$ cat src/rtl/hazard_fwd_ctrl_pkg.sv
// Shared types for the merged hazard/forwarding controller: forwarding selects,
// MUL/DIV wait states and the hard-wired zero register address.
package hazard_pkg;

    typedef enum logic [1:0] {
        FWD_RF  = 2'b00,
        FWD_MEM = 2'b01,
        FWD_WB  = 2'b10
    } fwd_sel_e;

    typedef enum logic {
        RUN     = 1'b0,
        MD_WAIT = 1'b1
    } md_state_e;

    localparam int unsigned REG_ZERO = 0;

endpackage

$ cat src/rtl/hazard_fwd_ctrl_if.sv
// Pipeline-side bundle for hazard_fwd_ctrl: stage register fields in,
// stall/bubble/flush/forwarding controls out.
interface hazard_fwd_ctrl_if #(
    parameter int NUM_SRC = 2,
    parameter int AW      = 5
);
    logic                   id_valid;
    logic [NUM_SRC*AW-1:0]  id_rs;
    logic [NUM_SRC-1:0]     id_rs_used;
    logic                   id_is_md;
    logic [NUM_SRC*AW-1:0]  ex_rs;
    logic [AW-1:0]          ex_rd;
    logic                   ex_we;
    logic                   ex_is_load;
    logic                   ex_br_taken;
    logic [AW-1:0]          mem_rd;
    logic                   mem_we;
    logic [AW-1:0]          wb_rd;
    logic                   wb_we;

    logic                   pc_stall;
    logic                   if_id_stall;
    logic                   if_id_flush;
    logic                   id_ex_bubble;
    logic                   ex_hold;
    logic                   ex_mem_bubble;
    logic [2*NUM_SRC-1:0]   fwd_sel;
    logic                   md_busy;

    modport master (
        output id_valid, id_rs, id_rs_used, id_is_md, ex_rs, ex_rd, ex_we,
               ex_is_load, ex_br_taken, mem_rd, mem_we, wb_rd, wb_we,
        input  pc_stall, if_id_stall, if_id_flush, id_ex_bubble, ex_hold,
               ex_mem_bubble, fwd_sel, md_busy
    );

    modport slave (
        input  id_valid, id_rs, id_rs_used, id_is_md, ex_rs, ex_rd, ex_we,
               ex_is_load, ex_br_taken, mem_rd, mem_we, wb_rd, wb_we,
        output pc_stall, if_id_stall, if_id_flush, id_ex_bubble, ex_hold,
               ex_mem_bubble, fwd_sel, md_busy
    );
endinterface

$ cat src/rtl/hazard_fwd_ctrl_fwd_sel.sv
// Per-operand EX forwarding select: MEM result beats WB data, register 0 never forwards.
module fwd_sel_unit
    import hazard_pkg::*;
#(
    parameter int AW = 5
) (
    input  logic [AW-1:0] rs,
    input  logic [AW-1:0] mem_rd,
    input  logic          mem_we,
    input  logic [AW-1:0] wb_rd,
    input  logic          wb_we,
    output fwd_sel_e      sel
);
    always_comb begin
        sel = FWD_RF;
        if (rs != AW'(REG_ZERO)) begin
            if (mem_we && rs == mem_rd)
                sel = FWD_MEM;
            else if (wb_we && rs == wb_rd)
                sel = FWD_WB;
        end
    end
endmodule

$ cat src/rtl/hazard_fwd_ctrl.sv
// Merged hazard detection, branch flush, MUL/DIV wait FSM and EX forwarding control.
// Optional HAZARD_PERF_CNT_EN adds saturating load-stall / MD-stall / flush counters.
module hazard_fwd_ctrl
    import hazard_pkg::*;
#(
    parameter int NUM_REGS   = 32,
    parameter int NUM_SRC    = 2,
    parameter int MD_LATENCY = 4
) (
    input  logic                clk,
    input  logic                rst,
    hazard_fwd_ctrl_if.slave    bus
`ifdef HAZARD_PERF_CNT_EN
    ,
    output logic [31:0]         perf_load_stalls,
    output logic [31:0]         perf_md_stalls,
    output logic [31:0]         perf_flushes
`endif
);
    localparam int AW = $clog2(NUM_REGS);

    logic [NUM_SRC-1:0][1:0] sel_arr;

    for (genvar k = 0; k < NUM_SRC; k++) begin : g_fwd
        fwd_sel_e sel_k;
        fwd_sel_unit #(.AW(AW)) u_fwd (
            .rs     (bus.ex_rs[k*AW +: AW]),
            .mem_rd (bus.mem_rd),
            .mem_we (bus.mem_we),
            .wb_rd  (bus.wb_rd),
            .wb_we  (bus.wb_we),
            .sel    (sel_k)
        );
        assign sel_arr[k] = sel_k;
    end

    assign bus.fwd_sel = sel_arr;

    logic lu_match;
    logic lu_raw;

    always_comb begin
        lu_match = 1'b0;
        for (int k = 0; k < NUM_SRC; k++)
            if (bus.id_rs_used[k] && bus.id_rs[k*AW +: AW] == bus.ex_rd)
                lu_match = 1'b1;
    end

    assign lu_raw = bus.id_valid && bus.ex_is_load && bus.ex_we &&
                    (bus.ex_rd != AW'(REG_ZERO)) && lu_match;

    md_state_e  state, state_nxt;
    logic [7:0] md_cnt, md_cnt_nxt;
    logic       load_use;
    logic       md_issue;

    always_ff @(posedge clk or posedge rst) begin
        if (rst) begin
            state  <= RUN;
            md_cnt <= '0;
        end else begin
            state  <= state_nxt;
            md_cnt <= md_cnt_nxt;
        end
    end

    always_comb begin
        state_nxt         = state;
        md_cnt_nxt        = md_cnt;
        load_use          = 1'b0;
        md_issue          = 1'b0;
        bus.pc_stall      = 1'b0;
        bus.if_id_stall   = 1'b0;
        bus.if_id_flush   = 1'b0;
        bus.id_ex_bubble  = 1'b0;
        bus.ex_hold       = 1'b0;
        bus.ex_mem_bubble = 1'b0;
        bus.md_busy       = 1'b0;
        case (state)
            RUN: begin
                // a taken branch squashes the ID instruction, so its hazard is moot
                load_use         = lu_raw && !bus.ex_br_taken;
                bus.pc_stall     = load_use;
                bus.if_id_stall  = load_use;
                bus.if_id_flush  = bus.ex_br_taken;
                bus.id_ex_bubble = load_use || bus.ex_br_taken;
                md_issue = bus.id_valid && bus.id_is_md && !load_use && !bus.ex_br_taken;
                if (md_issue && MD_LATENCY > 1) begin
                    state_nxt  = MD_WAIT;
                    md_cnt_nxt = 8'(MD_LATENCY - 1);
                end
            end
            MD_WAIT: begin
                bus.pc_stall      = 1'b1;
                bus.if_id_stall   = 1'b1;
                bus.ex_hold       = 1'b1;
                bus.ex_mem_bubble = 1'b1;
                bus.md_busy       = 1'b1;
                md_cnt_nxt        = md_cnt - 8'd1;
                if (md_cnt == 8'd1)
                    state_nxt = RUN;
            end
            default: state_nxt = RUN;
        endcase
    end

`ifdef HAZARD_PERF_CNT_EN
    always_ff @(posedge clk or posedge rst) begin
        if (rst) begin
            perf_load_stalls <= '0;
            perf_md_stalls   <= '0;
            perf_flushes     <= '0;
        end else begin
            if (load_use && perf_load_stalls != '1)
                perf_load_stalls <= perf_load_stalls + 32'd1;
            if (bus.md_busy && perf_md_stalls != '1)
                perf_md_stalls <= perf_md_stalls + 32'd1;
            if (bus.if_id_flush && perf_flushes != '1)
                perf_flushes <= perf_flushes + 32'd1;
        end
    end
`endif

endmodule

$ cat src/flat_wrapper.sv
// flat-port wrapper written by rule: the top's interface ports become plain ports
module hazard_fwd_ctrl_flat import hazard_pkg::*;
#(
    parameter int NUM_REGS   = 32,
    parameter int NUM_SRC    = 2,
    parameter int MD_LATENCY = 4
)
  (clk, rst, bus_id_valid, bus_id_rs, bus_id_rs_used, bus_id_is_md, bus_ex_rs, bus_ex_rd, bus_ex_we, bus_ex_is_load, bus_ex_br_taken, bus_mem_rd, bus_mem_we, bus_wb_rd, bus_wb_we, bus_pc_stall, bus_if_id_stall, bus_if_id_flush, bus_id_ex_bubble, bus_ex_hold, bus_ex_mem_bubble, bus_fwd_sel, bus_md_busy);
  hazard_fwd_ctrl_if #(.NUM_SRC(NUM_SRC)) bus_i ();
  input  logic clk;
  input  logic rst;
  input wire logic [$bits(bus_i.id_valid)-1:0] bus_id_valid;
  input wire logic [$bits(bus_i.id_rs)-1:0] bus_id_rs;
  input wire logic [$bits(bus_i.id_rs_used)-1:0] bus_id_rs_used;
  input wire logic [$bits(bus_i.id_is_md)-1:0] bus_id_is_md;
  input wire logic [$bits(bus_i.ex_rs)-1:0] bus_ex_rs;
  input wire logic [$bits(bus_i.ex_rd)-1:0] bus_ex_rd;
  input wire logic [$bits(bus_i.ex_we)-1:0] bus_ex_we;
  input wire logic [$bits(bus_i.ex_is_load)-1:0] bus_ex_is_load;
  input wire logic [$bits(bus_i.ex_br_taken)-1:0] bus_ex_br_taken;
  input wire logic [$bits(bus_i.mem_rd)-1:0] bus_mem_rd;
  input wire logic [$bits(bus_i.mem_we)-1:0] bus_mem_we;
  input wire logic [$bits(bus_i.wb_rd)-1:0] bus_wb_rd;
  input wire logic [$bits(bus_i.wb_we)-1:0] bus_wb_we;
  output wire logic [$bits(bus_i.pc_stall)-1:0] bus_pc_stall;
  output wire logic [$bits(bus_i.if_id_stall)-1:0] bus_if_id_stall;
  output wire logic [$bits(bus_i.if_id_flush)-1:0] bus_if_id_flush;
  output wire logic [$bits(bus_i.id_ex_bubble)-1:0] bus_id_ex_bubble;
  output wire logic [$bits(bus_i.ex_hold)-1:0] bus_ex_hold;
  output wire logic [$bits(bus_i.ex_mem_bubble)-1:0] bus_ex_mem_bubble;
  output wire logic [$bits(bus_i.fwd_sel)-1:0] bus_fwd_sel;
  output wire logic [$bits(bus_i.md_busy)-1:0] bus_md_busy;
  assign bus_i.id_valid = bus_id_valid;
  assign bus_i.id_rs = bus_id_rs;
  assign bus_i.id_rs_used = bus_id_rs_used;
  assign bus_i.id_is_md = bus_id_is_md;
  assign bus_i.ex_rs = bus_ex_rs;
  assign bus_i.ex_rd = bus_ex_rd;
  assign bus_i.ex_we = bus_ex_we;
  assign bus_i.ex_is_load = bus_ex_is_load;
  assign bus_i.ex_br_taken = bus_ex_br_taken;
  assign bus_i.mem_rd = bus_mem_rd;
  assign bus_i.mem_we = bus_mem_we;
  assign bus_i.wb_rd = bus_wb_rd;
  assign bus_i.wb_we = bus_wb_we;
  assign bus_pc_stall = bus_i.pc_stall;
  assign bus_if_id_stall = bus_i.if_id_stall;
  assign bus_if_id_flush = bus_i.if_id_flush;
  assign bus_id_ex_bubble = bus_i.id_ex_bubble;
  assign bus_ex_hold = bus_i.ex_hold;
  assign bus_ex_mem_bubble = bus_i.ex_mem_bubble;
  assign bus_fwd_sel = bus_i.fwd_sel;
  assign bus_md_busy = bus_i.md_busy;
  hazard_fwd_ctrl #(.NUM_REGS(NUM_REGS), .NUM_SRC(NUM_SRC), .MD_LATENCY(MD_LATENCY)) u_core (.clk(clk), .rst(rst), .bus(bus_i));
endmodule
$ cat config.mk
export PLATFORM = ihp-sg13g2
export DESIGN_NAME = hazard_fwd_ctrl_flat
export DESIGN_NICKNAME = d
export VERILOG_FILES = /design/src/rtl/hazard_fwd_ctrl_pkg.sv /design/src/rtl/hazard_fwd_ctrl_if.sv /design/src/rtl/hazard_fwd_ctrl_fwd_sel.sv /design/src/rtl/hazard_fwd_ctrl.sv /design/src/flat_wrapper.sv
export SDC_FILE = /design/constraint.sdc
export NUM_CORES = 1
export LEC_CHECK = 0
export BUFFER_PORTS_ARGS = -buffer_cell sg13g2_buf_2
export CORE_AREA = 18 18 81 84
export CTS_CLUSTER_SIZE = 4
export DETAILED_ROUTE_END_ITERATION = 6
export DIE_AREA = 0 0 99 102
export PLACE_DENSITY = 0.82
export SLEW_MARGIN = 10
export SYNTH_ARGS = -nofsm -noshare
export SYNTH_HDL_FRONTEND = slang
export SYNTH_SLANG_ARGS = --single-unit
$ cat constraint.sdc
create_clock -name clk -period 1.61 [get_ports clk]
set_input_delay 0.0805 -clock clk [delete_from_list [all_inputs] [get_ports clk]]
set_output_delay 0.0805 -clock clk [all_outputs]
set_load 0.1 [all_outputs]
; Word-level counts from Yosys, hierarchy flattened
; Cells that the tools add are included.
[totals]
latch_bits = 0
mem_count = 0
wordCells = 49
inputBits = 46
mem_bits_rw = 0
ff_bits = 9
out_inout_bits = 11
mem_bits_ro = 0
[classes]
shifts = 0
order_cmp = 0
n_bitwise = 1
eq_ne = 8
n_reduce_logical = 20
add_sub_neg = 1
multipliers = 0
n_mux = 17
div_mod_pow = 0
[op_table]
columns = op, n
row1 = 5-bit equality test, 6
row2 = 8-bit case mux with 2 select lines, 1
row3 = 5-bit nonzero test, 3
row4 = 1-bit logical AND, 14
row5 = 2-bit 2-to-1 mux, 6
row6 = 8-bit by 1-bit equality test with 1-bit output (second input constant), 1
row7 = 8-bit 2-to-1 mux, 1
row8 = 8-bit by 1-bit subtractor with 8-bit output (second input constant), 1
row9 = 1-bit 2-to-1 mux, 7
row10 = 1-bit case mux with 2 select lines, 2
row11 = 1-bit logical NOT, 2
row12 = 2-bit by 1-bit inequality test with 1-bit output (second input constant), 1
row13 = 1-bit logical OR, 1
row14 = 1-bit NOT, 1

; Depth between registers and ports, before layout
; Gate-level depths: netlist of the first run.
[logic_depth]
ltp_word = 11
ltp_mapped = 6
mapped_depth_nobuf = 5

; Hierarchy
; Synthesis of the first run repeated with hierarchy kept, for this count alone.
[unflattened]
cells_unflattened = 113
area_unflattened_um2 = 1622.0
[modules_own_cells]
columns = mod, seq_area_each_um2, instances, area_per_inst_um2, cells_each
row1 = hazard_fwd_ctrl, 440.9, 1, 1146.7, 77
row2 = fwd_sel_unit, 0.0, 2, 237.7, 18

; Worst setup path before layout of the first run
; Ideal clock, no wire load.
[synth_path]
kind = input to output
startpoint = input port bus_id_rs[2]
endpoint = output port bus_pc_stall
t_arrival_ps = 1737
path_slack_ps = -207
n_path_buf = 1
t_required_ps = 1529
stages = 5
path_cell_list = xor2_1 > nor4_2 > a22oi_1 > o21ai_1 > buf_1
[synth_between]
elab_chain_len = 7
[synth_rtl]
columns = item, line
row1 = from (decl), flat_wrapper.sv:13  ; input wire logic [$bits(bus_i.id_rs)-1:0] bus_id_rs;
row2 = 5-bit equality test, hazard_fwd_ctrl.sv:45  ; if (bus.id_rs_used[k] && bus.id_rs[k*AW +: AW] == bus.ex_rd)
row3 = 1-bit logical AND, hazard_fwd_ctrl.sv:45
row4 = 1-bit 2-to-1 mux (2 in series), hazard_fwd_ctrl.sv:45
row5 = 1-bit logical AND, hazard_fwd_ctrl.sv:50  ; (bus.ex_rd != AW'(REG_ZERO)) && lu_match;
row6 = 1-bit logical AND, hazard_fwd_ctrl.sv:82  ; load_use = lu_raw && !bus.ex_br_taken;
row7 = 1-bit case mux with 2 select lines, -
row8 = to (decl), flat_wrapper.sv:25  ; output wire logic [$bits(bus_i.pc_stall)-1:0] bus_pc_stall;
; No other way between the ends.

; Worst setup path after layout of the first run
[layout_path]
startpoint = register u_core.state
endpoint = register u_core.md_cnt[4]
[layout_between]
elab_chain_len = 2
word_cells_on_any_way = 3
cone_classes = eq/ne (1) / mux (1) / bitwise (1)
[layout_rtl]
columns = item, line
row1 = from (decl), hazard_fwd_ctrl.sv:52  ; md_state_e state, state_nxt;
row2 = from (signal assigned), hazard_fwd_ctrl.sv:62  ; state <= state_nxt;
row3 = 1-bit NOT, hazard_fwd_ctrl.sv:79  ; case (state)
row4 = 8-bit case mux with 2 select lines or 2-bit by 1-bit inequality test with 1-bit output (tied branches), -
row5 = to (signal assigned), hazard_fwd_ctrl.sv:63  ; md_cnt <= md_cnt_nxt;
row6 = to (decl), hazard_fwd_ctrl.sv:53  ; logic [7:0] md_cnt, md_cnt_nxt;
; Parallel ways exist; a longest one is shown, timed or not.
; A chain may end at the register's enable or synchronous reset.

==> results.yml, run 1 <==
outcome:
  status: "finished, final reports clean"
setup_path:
  cp_data_required_time_ps: 1650
  critPathLaunch: "u_core.state"
  crit_type: "reg2reg"
  path_max_fanout: 6
  cp-start-kind: "flip-flop"
  cp_num_buf_inv: 1
  cp-end-kind: "flip-flop"
  crit_end: "u_core.md_cnt[4]"
  cp_slowest_cell: "dfrbpq_1"
  reg2reg_to: "u_core.md_cnt[4]"
  cp_cell_sequence: "buf_1 > nor2b_1 > nand2b_1 > nor3_1 > xnor2_1 > nor3_2"
  rr_worst_depth: 6
  rrSetupSlack_ps: 450
  cpPeakStageDelay_ps: 230
  worstPathArrival_ps: 1200
  path_depth: 6
  critPathTopFamily: "simple AND/OR/NAND/NOR gates"
  r2r_start: "u_core.state"
floorplanning:
  io-pin-count: 57
  coreArea_mm2: 0.00401
  fp.dieW_um: 99
  die_y_um: 102
  start_util_pct: 41.3
  die_area_mm2: 0.0101
  rows: 17
  num_tap_cells: 0
synth:
  syn_area_per_cell_um2: 14.8
  yosys_most_used_dff: "dfrbpq_1"
  synth_area_leaders: "dfrbpq_1 (27%), xor2_1 (16%), xnor2_1 (15%), nor4_1 (5.3%), nor3_2 (4.9%)"
  yosys_register_bits: 9
  yosysTopAreaCell: "dfrbpq_1"
  synth_nets: 158
  syn_inst: 112
  seq_area_frac_synth_pct: 26.6
  ys_warn_count: 1
  synth_top_area_share_pct: 26.6
  synth_cell_types: 24
  syn_area_mm2: 0.00166
finish:
  stdcell_count: 170
  multiInputGateArea_mm2: 0.00119
  antenna_cells: 0
  syn_to_final_growth_pct: 32.9
  drive_gt1_share_pct: 40.6
  nets: 217
  regArea_um2: 441
  n_fill_cell: 250
detailed_routing:
  drt-metal2-wl_um: 2370
  drc: 0
  via_per_inst: 5.62
  drt-wirelength-per-cell_um: 25.2
  dr.pass1.iters: 4
  drt_iter0_markers: 62
  dr_wl_metal4_um: 95
  vias: 956
  antenna_left: 0
  wl_um: 4290
  wl_metal3_um: 1820
timing:
  period_minus_slack_ps: 1160
  drv_slew: 0
  tightest_slew_ps: 231
  relSlewSlack_pct: 90.8
  fmax_mhz: 863
  skew_ps: 5.52
  setup_viol: 0
  setup_slack_ps: 451
  drv_fanout: 0
  whs_ps: 188
  finalHoldViolCount: 0
  fin_crit_sh_pct: 72.0
  grt_setup_unrepaired: "no"
job:
  cap_violations: 0
cts:
  cts_tree: "done"
  cts_hold_buf: 0
  cts.clk_slew.worst_paths_ps: 60
  htree_levels: 1
  clk_latency_ps: 160
  ctsResizeCount: 0
  cts_setup_buffers: 0
  cts_root_buf: "buf_2"
  cts.sinks: 9
  numCtsBuffers: 3
  clk_path_buf_depth: 2
power_and_ir_drop:
  vdd_drop_max_uv: 2320
  p_int_w: 0.000688
  p_clk_share_pct: 6.8
  leakage_nw: 122
  powerDensity_mw_per_mm2: 576
  seqPwrFrac_pct: 37.9
  p_sw_w: 0.000579
  p_comb_share_pct: 55.2
  swShare_pct: 45.7
  p_total_w: 0.00127
placement:
  numPortBuffers: 56
  hpwl_um: 3850
  gp_congestion: 0.601
  dp.cells: 166
  pre_cts_ws_ps: 445
min_path:
  worstHoldPathType: "in2reg"
grt:
  grt_pass1_vias: 1020
  antenna_found_initial: 0
  grt_use_total_pct: 6.14
  grt-ovfl-total: 0
  grt_pass1_wl_um: 6780
  grt_max_degree: 7
-- worst min-delay path by stage --
stage | start | end | cells past startpoint
floorplan | bus_ex_we | u_core.md_cnt[5] | 2
CTS | bus_ex_is_load | u_core.md_cnt[5] | 3
finish | bus_ex_we | u_core.md_cnt[5] | 3
global placement | u_core.md_cnt[5] | u_core.md_cnt[5] | 2
global route | bus_ex_is_load | u_core.md_cnt[5] | 3
detailed placement | u_core.md_cnt[5] | u_core.md_cnt[5] | 2
-- sequential cells by signal (all words and copies together), names as in the netlist --
signal         flops
u_core.state       1
u_core.md_cnt      8
-- metal layers --
metal / vias to the layer above / GRT usage [%] / share of wire [%]
Metal1: 509 / - / -
Metal2: 428 / 16.0 / 55
Metal3: 19 / 9.14 / 43
Metal4: 0 / 0.141 / 2.2
Metal5: - / 0 / 0
-- logic make-up (layout without fill, tap and decap cells) --
group | count (synthesis) | after routing | share of synthesized area, %
buffers and inverters | 7 | 65 | 3.18
xor gates and xnor gates | 35 | 35 | 30.7
AOI/OAI and AO/OA | 12 | 12 | 7.77
DFF | 9 | 9 | 26.6
and+or+nand+nor | 49 | 49 | 31.8
-- worst register-to-register path: stages, from the launching register on --
cell,delay [ps]
dfrbpq_1,230
buf_1,150
nor2b_1,170
nand2b_1,170
nor3_1,140
xnor2_1,110
nor3_2,60
-- Yosys cell counts (4+ instances only) --
cell type and n:
nor2b_1 8, nand4_1 4, nor2_1 6, nor4_1 8, and2_1 6, dfrbpq_1 9
nor3_2 5, xor2_1 18, o21ai_1 5, xnor2_1 17
-- through the flow --
step	instance area, um2	setup TNS, ps	util (%)
detailed placement	2170	0	54.1
finish	2200	0	54.9
global route	2200	0	54.9
global placement	2170	0	54.1
floorplan	1680	-115	-
CTS	2200	0	54.9
-- power by group through the flow --
stage	Clock [W]	Sequential [W]	Combinational [W]
floorplan	0	0.000519	0.000524
global placement	0	0.000482	0.000687
detailed placement	0	0.000486	0.000700
CTS	0.0000901	0.000481	0.000703
global route	0.000102	0.000491	0.000752
finish	0.0000865	0.000481	0.000700
-- layout by cell type (no fill, tap or decap) --
master / synthesis / routed
nor2_1: 6 / 6
and2_1: 6 / 6
nand4_1: 4 / 4
nor4_2: 2 / 4
xor2_1: 18 / 18
a21oi_1: 2 / 2
nor3_2: 5 / 5
nand2b_1: 2 / 2
nor2b_1: 8 / 7
xnor2_1: 17 / 17
nor2b_2: 0 / 1
a221oi_1: 2 / 2
nor3_1: 1 / 1
inv_1: 3 / 4
or3_1: 1 / 1
o21ai_1: 5 / 5
a22oi_1: 1 / 1
a21o_1: 2 / 2
nand3b_1: 1 / 1
buf_2: 0 / 59
dfrbpq_1: 9 / 9
nand2_1: 3 / 3
nor4_1: 8 / 6
and3_1: 2 / 2
buf_1: 3 / 2
-- area by class of cell --
type | instances | area share (%)
clock inverters | 1 | 0.247
multi-input cells | 96 | 54.0
flip-flops and latches | 9 | 20.0
repair buffers | 58 | 23.7
clock buffers | 3 | 1.24
inverters | 3 | 0.742
Power figures use the tool's default switching activity.
==> inputs of run 2 (changes only) <==
--- a/config.mk
+++ b/config.mk
@@ -6,11 +6,10 @@
 export NUM_CORES = 1
 export LEC_CHECK = 0
 export BUFFER_PORTS_ARGS = -buffer_cell sg13g2_buf_2
-export CORE_AREA = 18 18 81 84
+export CORE_UTILIZATION = 42
 export CTS_CLUSTER_SIZE = 4
 export DETAILED_ROUTE_END_ITERATION = 6
-export DIE_AREA = 0 0 99 102
-export PLACE_DENSITY = 0.82
+export PLACE_DENSITY = 0.85
 export SLEW_MARGIN = 10
 export SYNTH_ARGS = -nofsm -noshare
 export SYNTH_HDL_FRONTEND = slang
==> constraint.sdc (replaced) <==
create_clock -name clk -period 1 [get_ports clk]
set_input_delay 0.05 -clock clk [delete_from_list [all_inputs] [get_ports clk]]
set_output_delay 0.05 -clock clk [all_outputs]
set_load 0.1 [all_outputs]
==> results.yml, run 2 (synthesis results as in run 1) <==
timing:
  setup_viol: 0
  drv_fanout: 0
  tightest_slew_ps: 225
  relSlewSlack_pct: 91.0
  period_minus_slack_ps: 945
  fin_tns_setup_ps: 0
  finalHoldViolCount: 0
  setup_slack_ps: 55.4
  drv_slew: 0
  skew_ps: 0.223
  fmax_mhz: 1060
  grt_setup_unrepaired: "yes"
  fin_crit_sh_pct: 94.5
detailed_routing:
  dr_wl_metal4_um: 157
  drt-wirelength-per-cell_um: 27.1
  via_per_inst: 5.86
  dr.pass1.iters: 4
  drt-metal2-wl_um: 2910
  drt_iter0_markers: 45
  drc: 0
  vias: 1067
  wl_metal3_um: 1860
  antenna_left: 0
  wl_um: 4930
floorplanning:
  rows: 16
  coreArea_mm2: 0.00377
  io-pin-count: 57
  die_area_mm2: 0.00956
  die_y_um: 97.8
  num_tap_cells: 0
  start_util_pct: 43.9
  fp.dieW_um: 97.8
outcome:
  status: "finished, final reports clean"
grt:
  grt_use_total_pct: 7.12
  grt_pass1_vias: 1056
  grt_pass1_wl_um: 7250
  grt_max_degree: 9
  antenna_found_initial: 0
  grt-ovfl-total: 0
setup_path:
  cp-end-kind: "flip-flop"
  critPathLaunch: "u_core.state"
  rrSetupSlack_ps: 60
  rr_worst_depth: 4
  cp-start-kind: "flip-flop"
  crit_end: "u_core.md_cnt[5]"
  cp_data_required_time_ps: 1020
  r2r_start: "u_core.state"
  crit_type: "reg2reg"
  path_max_fanout: 7
  reg2reg_to: "u_core.md_cnt[5]"
  worstPathArrival_ps: 960
finish:
  reg_top3: "u_core.md_cnt: 8 flops, u_core.state: 1 flops"
  final_common_cell: "buf_2"
  n_fill_cell: 204
  mostFrequentLayoutCells: "buf_2 (54), xor2_1 (18), xnor2_1 (17), buf_1 (11), dfrbpq_1 (7)"
  antenna_cells: 0
  drive_gt1_share_pct: 44.5
  nets: 229
  fin_area_mm2: 0.00253
  largest_register: "u_core.md_cnt"
  largest_reg_flops: 8
  syn_to_final_growth_pct: 52.7
cts:
  cts_hold_buf: 0
  clk_latency_ps: 160
  htree_levels: 1
  cts_root_buf: "buf_2"
  cts.clk_slew.worst_paths_ps: 50
  cts.sinks: 9
  cts_tree: "done"
  clk_path_buf_depth: 2
  numCtsBuffers: 3
min_path:
  worstHoldPathType: "in2async"
placement:
  place_area_mm2: 0.00234
  numPortBuffers: 56
  hpwl_um: 4110
  pre_cts_ws_ps: 8.57
  gp_congestion: 0.590
power_and_ir_drop:
  vdd_drop_max_uv: 4660
  leakage_nw: 94.9
  powerDensity_mw_per_mm2: 939
  p_total_w: 0.00237
job:
  cap_violations: 0
## run 2: cell types whose count changed in the layout (fill, tap and decap cells not counted), moves of 2 or more
cell	previous run	this run
buf_1	2	11
buf_16	0	4
buf_2	59	54
buf_8	0	3
dfrbpq_1	9	7
dfrbpq_2	0	2
nor2b_1	7	4
nor2b_2	1	4
## run 2: per-layer routing
| metal | global-route usage (%) | vias to the layer above | share of wire [%] |
|---|---|---|---|
| Metal2 | 20.9 | 498 | 59 |
| Metal3 | 9.17 | 35 | 38 |
| Metal4 | 0 | 0 | 3.2 |
| Metal5 | 0 | - | 0 |
| Metal1 | - | 534 | - |
## run 2: metrics by stage
stage	hold slack (ps)	cells	utilization, %
6_report	177	182	67.0
4_1_cts	177	177	63.1
3_5_place_dp	337	172	62.1
5_1_grt	194	182	67.0
2_1_floorplan	225	112	-
3_3_place_gp	323	172	62.1
## run 2: how the worst min path moves through the flow
stage	from	to	slack [ps]	cells past startpoint
final	rst	u_core.md_cnt[7]	180	2
after global routing	rst	u_core.state	190	2
after CTS	rst	u_core.md_cnt[7]	180	2
after detailed placement	rst	u_core.md_cnt[7]	340	2
after global placement	u_core.md_cnt[5]	u_core.md_cnt[5]	320	2
after floorplan	bus_ex_we	u_core.md_cnt[5]	230	2
## run 2: power breakdown
group          total [W]  internal (W)  switching, W
Clock           0.000141     0.0000626     0.0000784
Sequential      0.000783      0.000689     0.0000941
Combinational    0.00145      0.000595      0.000855
## run 2: repair_timing
action,CTS,global route
endpoints found under the setup margin,1,8
cloned,0,0
pin swaps,1,11
gates resized for setup,0,11
setup buffers,1,6
## run 2: area by class of cell
class	instances	area (um2)	share of cell area, %
Sequential cell	9	445	17.6
Clock inverter	1	5.44	0.215
Clock buffer	3	27.2	1.08
Inverter	3	16.3	0.646
Multi-Input combinational cell	96	1230	48.5
Timing Repair Buffer	70	809	32.0
## run 2: critical path, cell delays in order (launching register included)
cell and delay (ps):
dfrbpq_2 220, a21o_1 160, and2_1 120, and2_1 170, a221oi_1 130
==> inputs of run 3 (changes only) <==
--- a/config.mk
+++ b/config.mk
@@ -7,9 +7,10 @@
 export LEC_CHECK = 0
 export BUFFER_PORTS_ARGS = -buffer_cell sg13g2_buf_2
 export CORE_UTILIZATION = 42
+export CTS_CLUSTER_DIAMETER = 100
 export CTS_CLUSTER_SIZE = 4
 export DETAILED_ROUTE_END_ITERATION = 6
-export PLACE_DENSITY = 0.85
+export PLACE_DENSITY = 0.84
 export SLEW_MARGIN = 10
 export SYNTH_ARGS = -nofsm -noshare
 export SYNTH_HDL_FRONTEND = slang
==> results.yml, run 3 (synthesis results as in run 1) <==
timing:
  grt_setup_unrepaired: "yes"
  whs_ps: 193
  fin_crit_sh_pct: 95.9
  finalHoldViolCount: 0
  setup_viol: 0
  period_minus_slack_ps: 959
  setup_slack_ps: 40.5
  drv_slew: 0
  tightest_slew_ps: 222
  fin_tns_setup_ps: 0
  relSlewSlack_pct: 91.1
  skew_ps: 5.98
  drv_fanout: 0
  fmax_mhz: 1040
detailed_routing:
  antenna_left: 0
  drt-wirelength-per-cell_um: 26.0
  drt-metal2-wl_um: 2810
  drc: 0
  dr_wl_metal4_um: 186
  vias: 1022
  drt_iter0_markers: 74
  dr.pass1.iters: 4
  via_per_inst: 5.65
  wl_metal3_um: 1710
  wl_um: 4710
cts:
  cts.sinks: 9
  cts_tree: "done"
  numCtsBuffers: 3
  cts_hold_buf: 0
  cts_root_buf: "buf_2"
  clk_latency_ps: 160
  cts.clk_slew.worst_paths_ps: 60
  htree_levels: 1
  clk_path_buf_depth: 2
setup_path:
  path_max_fanout: 8
  crit_end: "u_core.md_cnt[4]"
  critPathLaunch: "u_core.state"
  rr_worst_depth: 5
  cp-start-kind: "flip-flop"
  reg2reg_to: "u_core.md_cnt[4]"
  crit_type: "reg2reg"
  r2r_start: "u_core.state"
  cp_data_required_time_ps: 1030
  worstPathArrival_ps: 980
  cp-end-kind: "flip-flop"
  rrSetupSlack_ps: 40
finish:
  multiInputGateArea_mm2: 0.00122
  largest_reg_flops: 8
  regArea_um2: 445
  fin_area_mm2: 0.00247
  reg_top3: "u_core.md_cnt: 8 flops, u_core.state: 1 flops"
  finalCoreUtilization_pct: 65.3
  drive_gt1_share_pct: 44.2
  antenna_cells: 0
  final_common_cell: "buf_2"
  largest_register: "u_core.md_cnt"
  syn_to_final_growth_pct: 48.8
  mostFrequentLayoutCells: "buf_2 (53), xor2_1 (18), xnor2_1 (17), buf_1 (10)"
  nets: 228
  n_fill_cell: 194
power_and_ir_drop:
  leakage_nw: 99.6
  vdd_drop_max_uv: 9240
  powerDensity_mw_per_mm2: 919
grt:
  grt-ovfl-total: 0
  grt_use_total_pct: 7.00
  antenna_found_initial: 0
  grt_pass1_wl_um: 7140
  grt_max_degree: 9
  grt_pass1_vias: 1061
floorplanning:
  num_tap_cells: 0
  fp.dieW_um: 97.8
  rows: 16
  die_y_um: 97.8
  io-pin-count: 57
  coreArea_mm2: 0.00377
  start_util_pct: 43.9
  die_area_mm2: 0.00956
placement:
  pre_cts_ws_ps: -19.2
  hpwl_um: 4110
  place_area_mm2: 0.00231
  gp_congestion: 0.576
  numPortBuffers: 56
outcome:
  status: "finished, final reports clean"
min_path:
  worstHoldPathType: "in2async"
job:
  cap_violations: 0
run 3: area by class of cell:
class	count	area share [%]
clock buffer	3	1.10
sequential	9	18.0
multi-input combinational	96	49.5
clock inverter	1	0.221
inverter	3	0.662
timing repair buffer	69	30.5
run 3: how the worst min path moves through the flow:
stage	end	slack [ps]	cells past startpoint
CTS	u_core.md_cnt[5]	190	2
finish	u_core.state	190	2
global placement	u_core.md_cnt[5]	320	2
global route	u_core.md_cnt[5]	190	2
detailed placement	u_core.md_cnt[5]	320	2
floorplan	u_core.md_cnt[5]	230	2
run 3: metrics by stage:
step	total power, W	std cells
finish	0.00227	181
CTS	0.00222	179
detailed placement	0.00207	174
global route	0.00239	181
global placement	0.00203	174
floorplan	0.00173	112
run 3: timing repair:
item	4_1_cts	5_1_grt
gates resized for setup	0	10
hold endpoints to repair	0	0
setup buffers	1	2
pin swaps	1	14
endpoints found under the setup margin	1	9
run 3: where the power goes:
| part | internal [W] | total (W) | switching (W) |
|---|---|---|---|
| Combinational | 0.000514 | 0.00134 | 0.000821 |
| Clock | 0.0000626 | 0.000140 | 0.0000776 |
| Sequential | 0.000689 | 0.000790 | 0.000101 |
run 3: critical path: stages (launching register included):
cell and delay, ps:
dfrbpq_2 240, nor2b_2 140, nand2b_1 150, nor3_2 100, xnor2_1 110, nor3_2 80
run 3: per-layer routing:
layer | share of wire [%] | up-vias | track usage, %
Metal4 | 3.9 | 0 | 0.576
Metal3 | 36 | 30 | 8.82
Metal1 | - | 532 | -
Metal2 | 60 | 460 | 20.2
Metal5 | 0 | - | 0
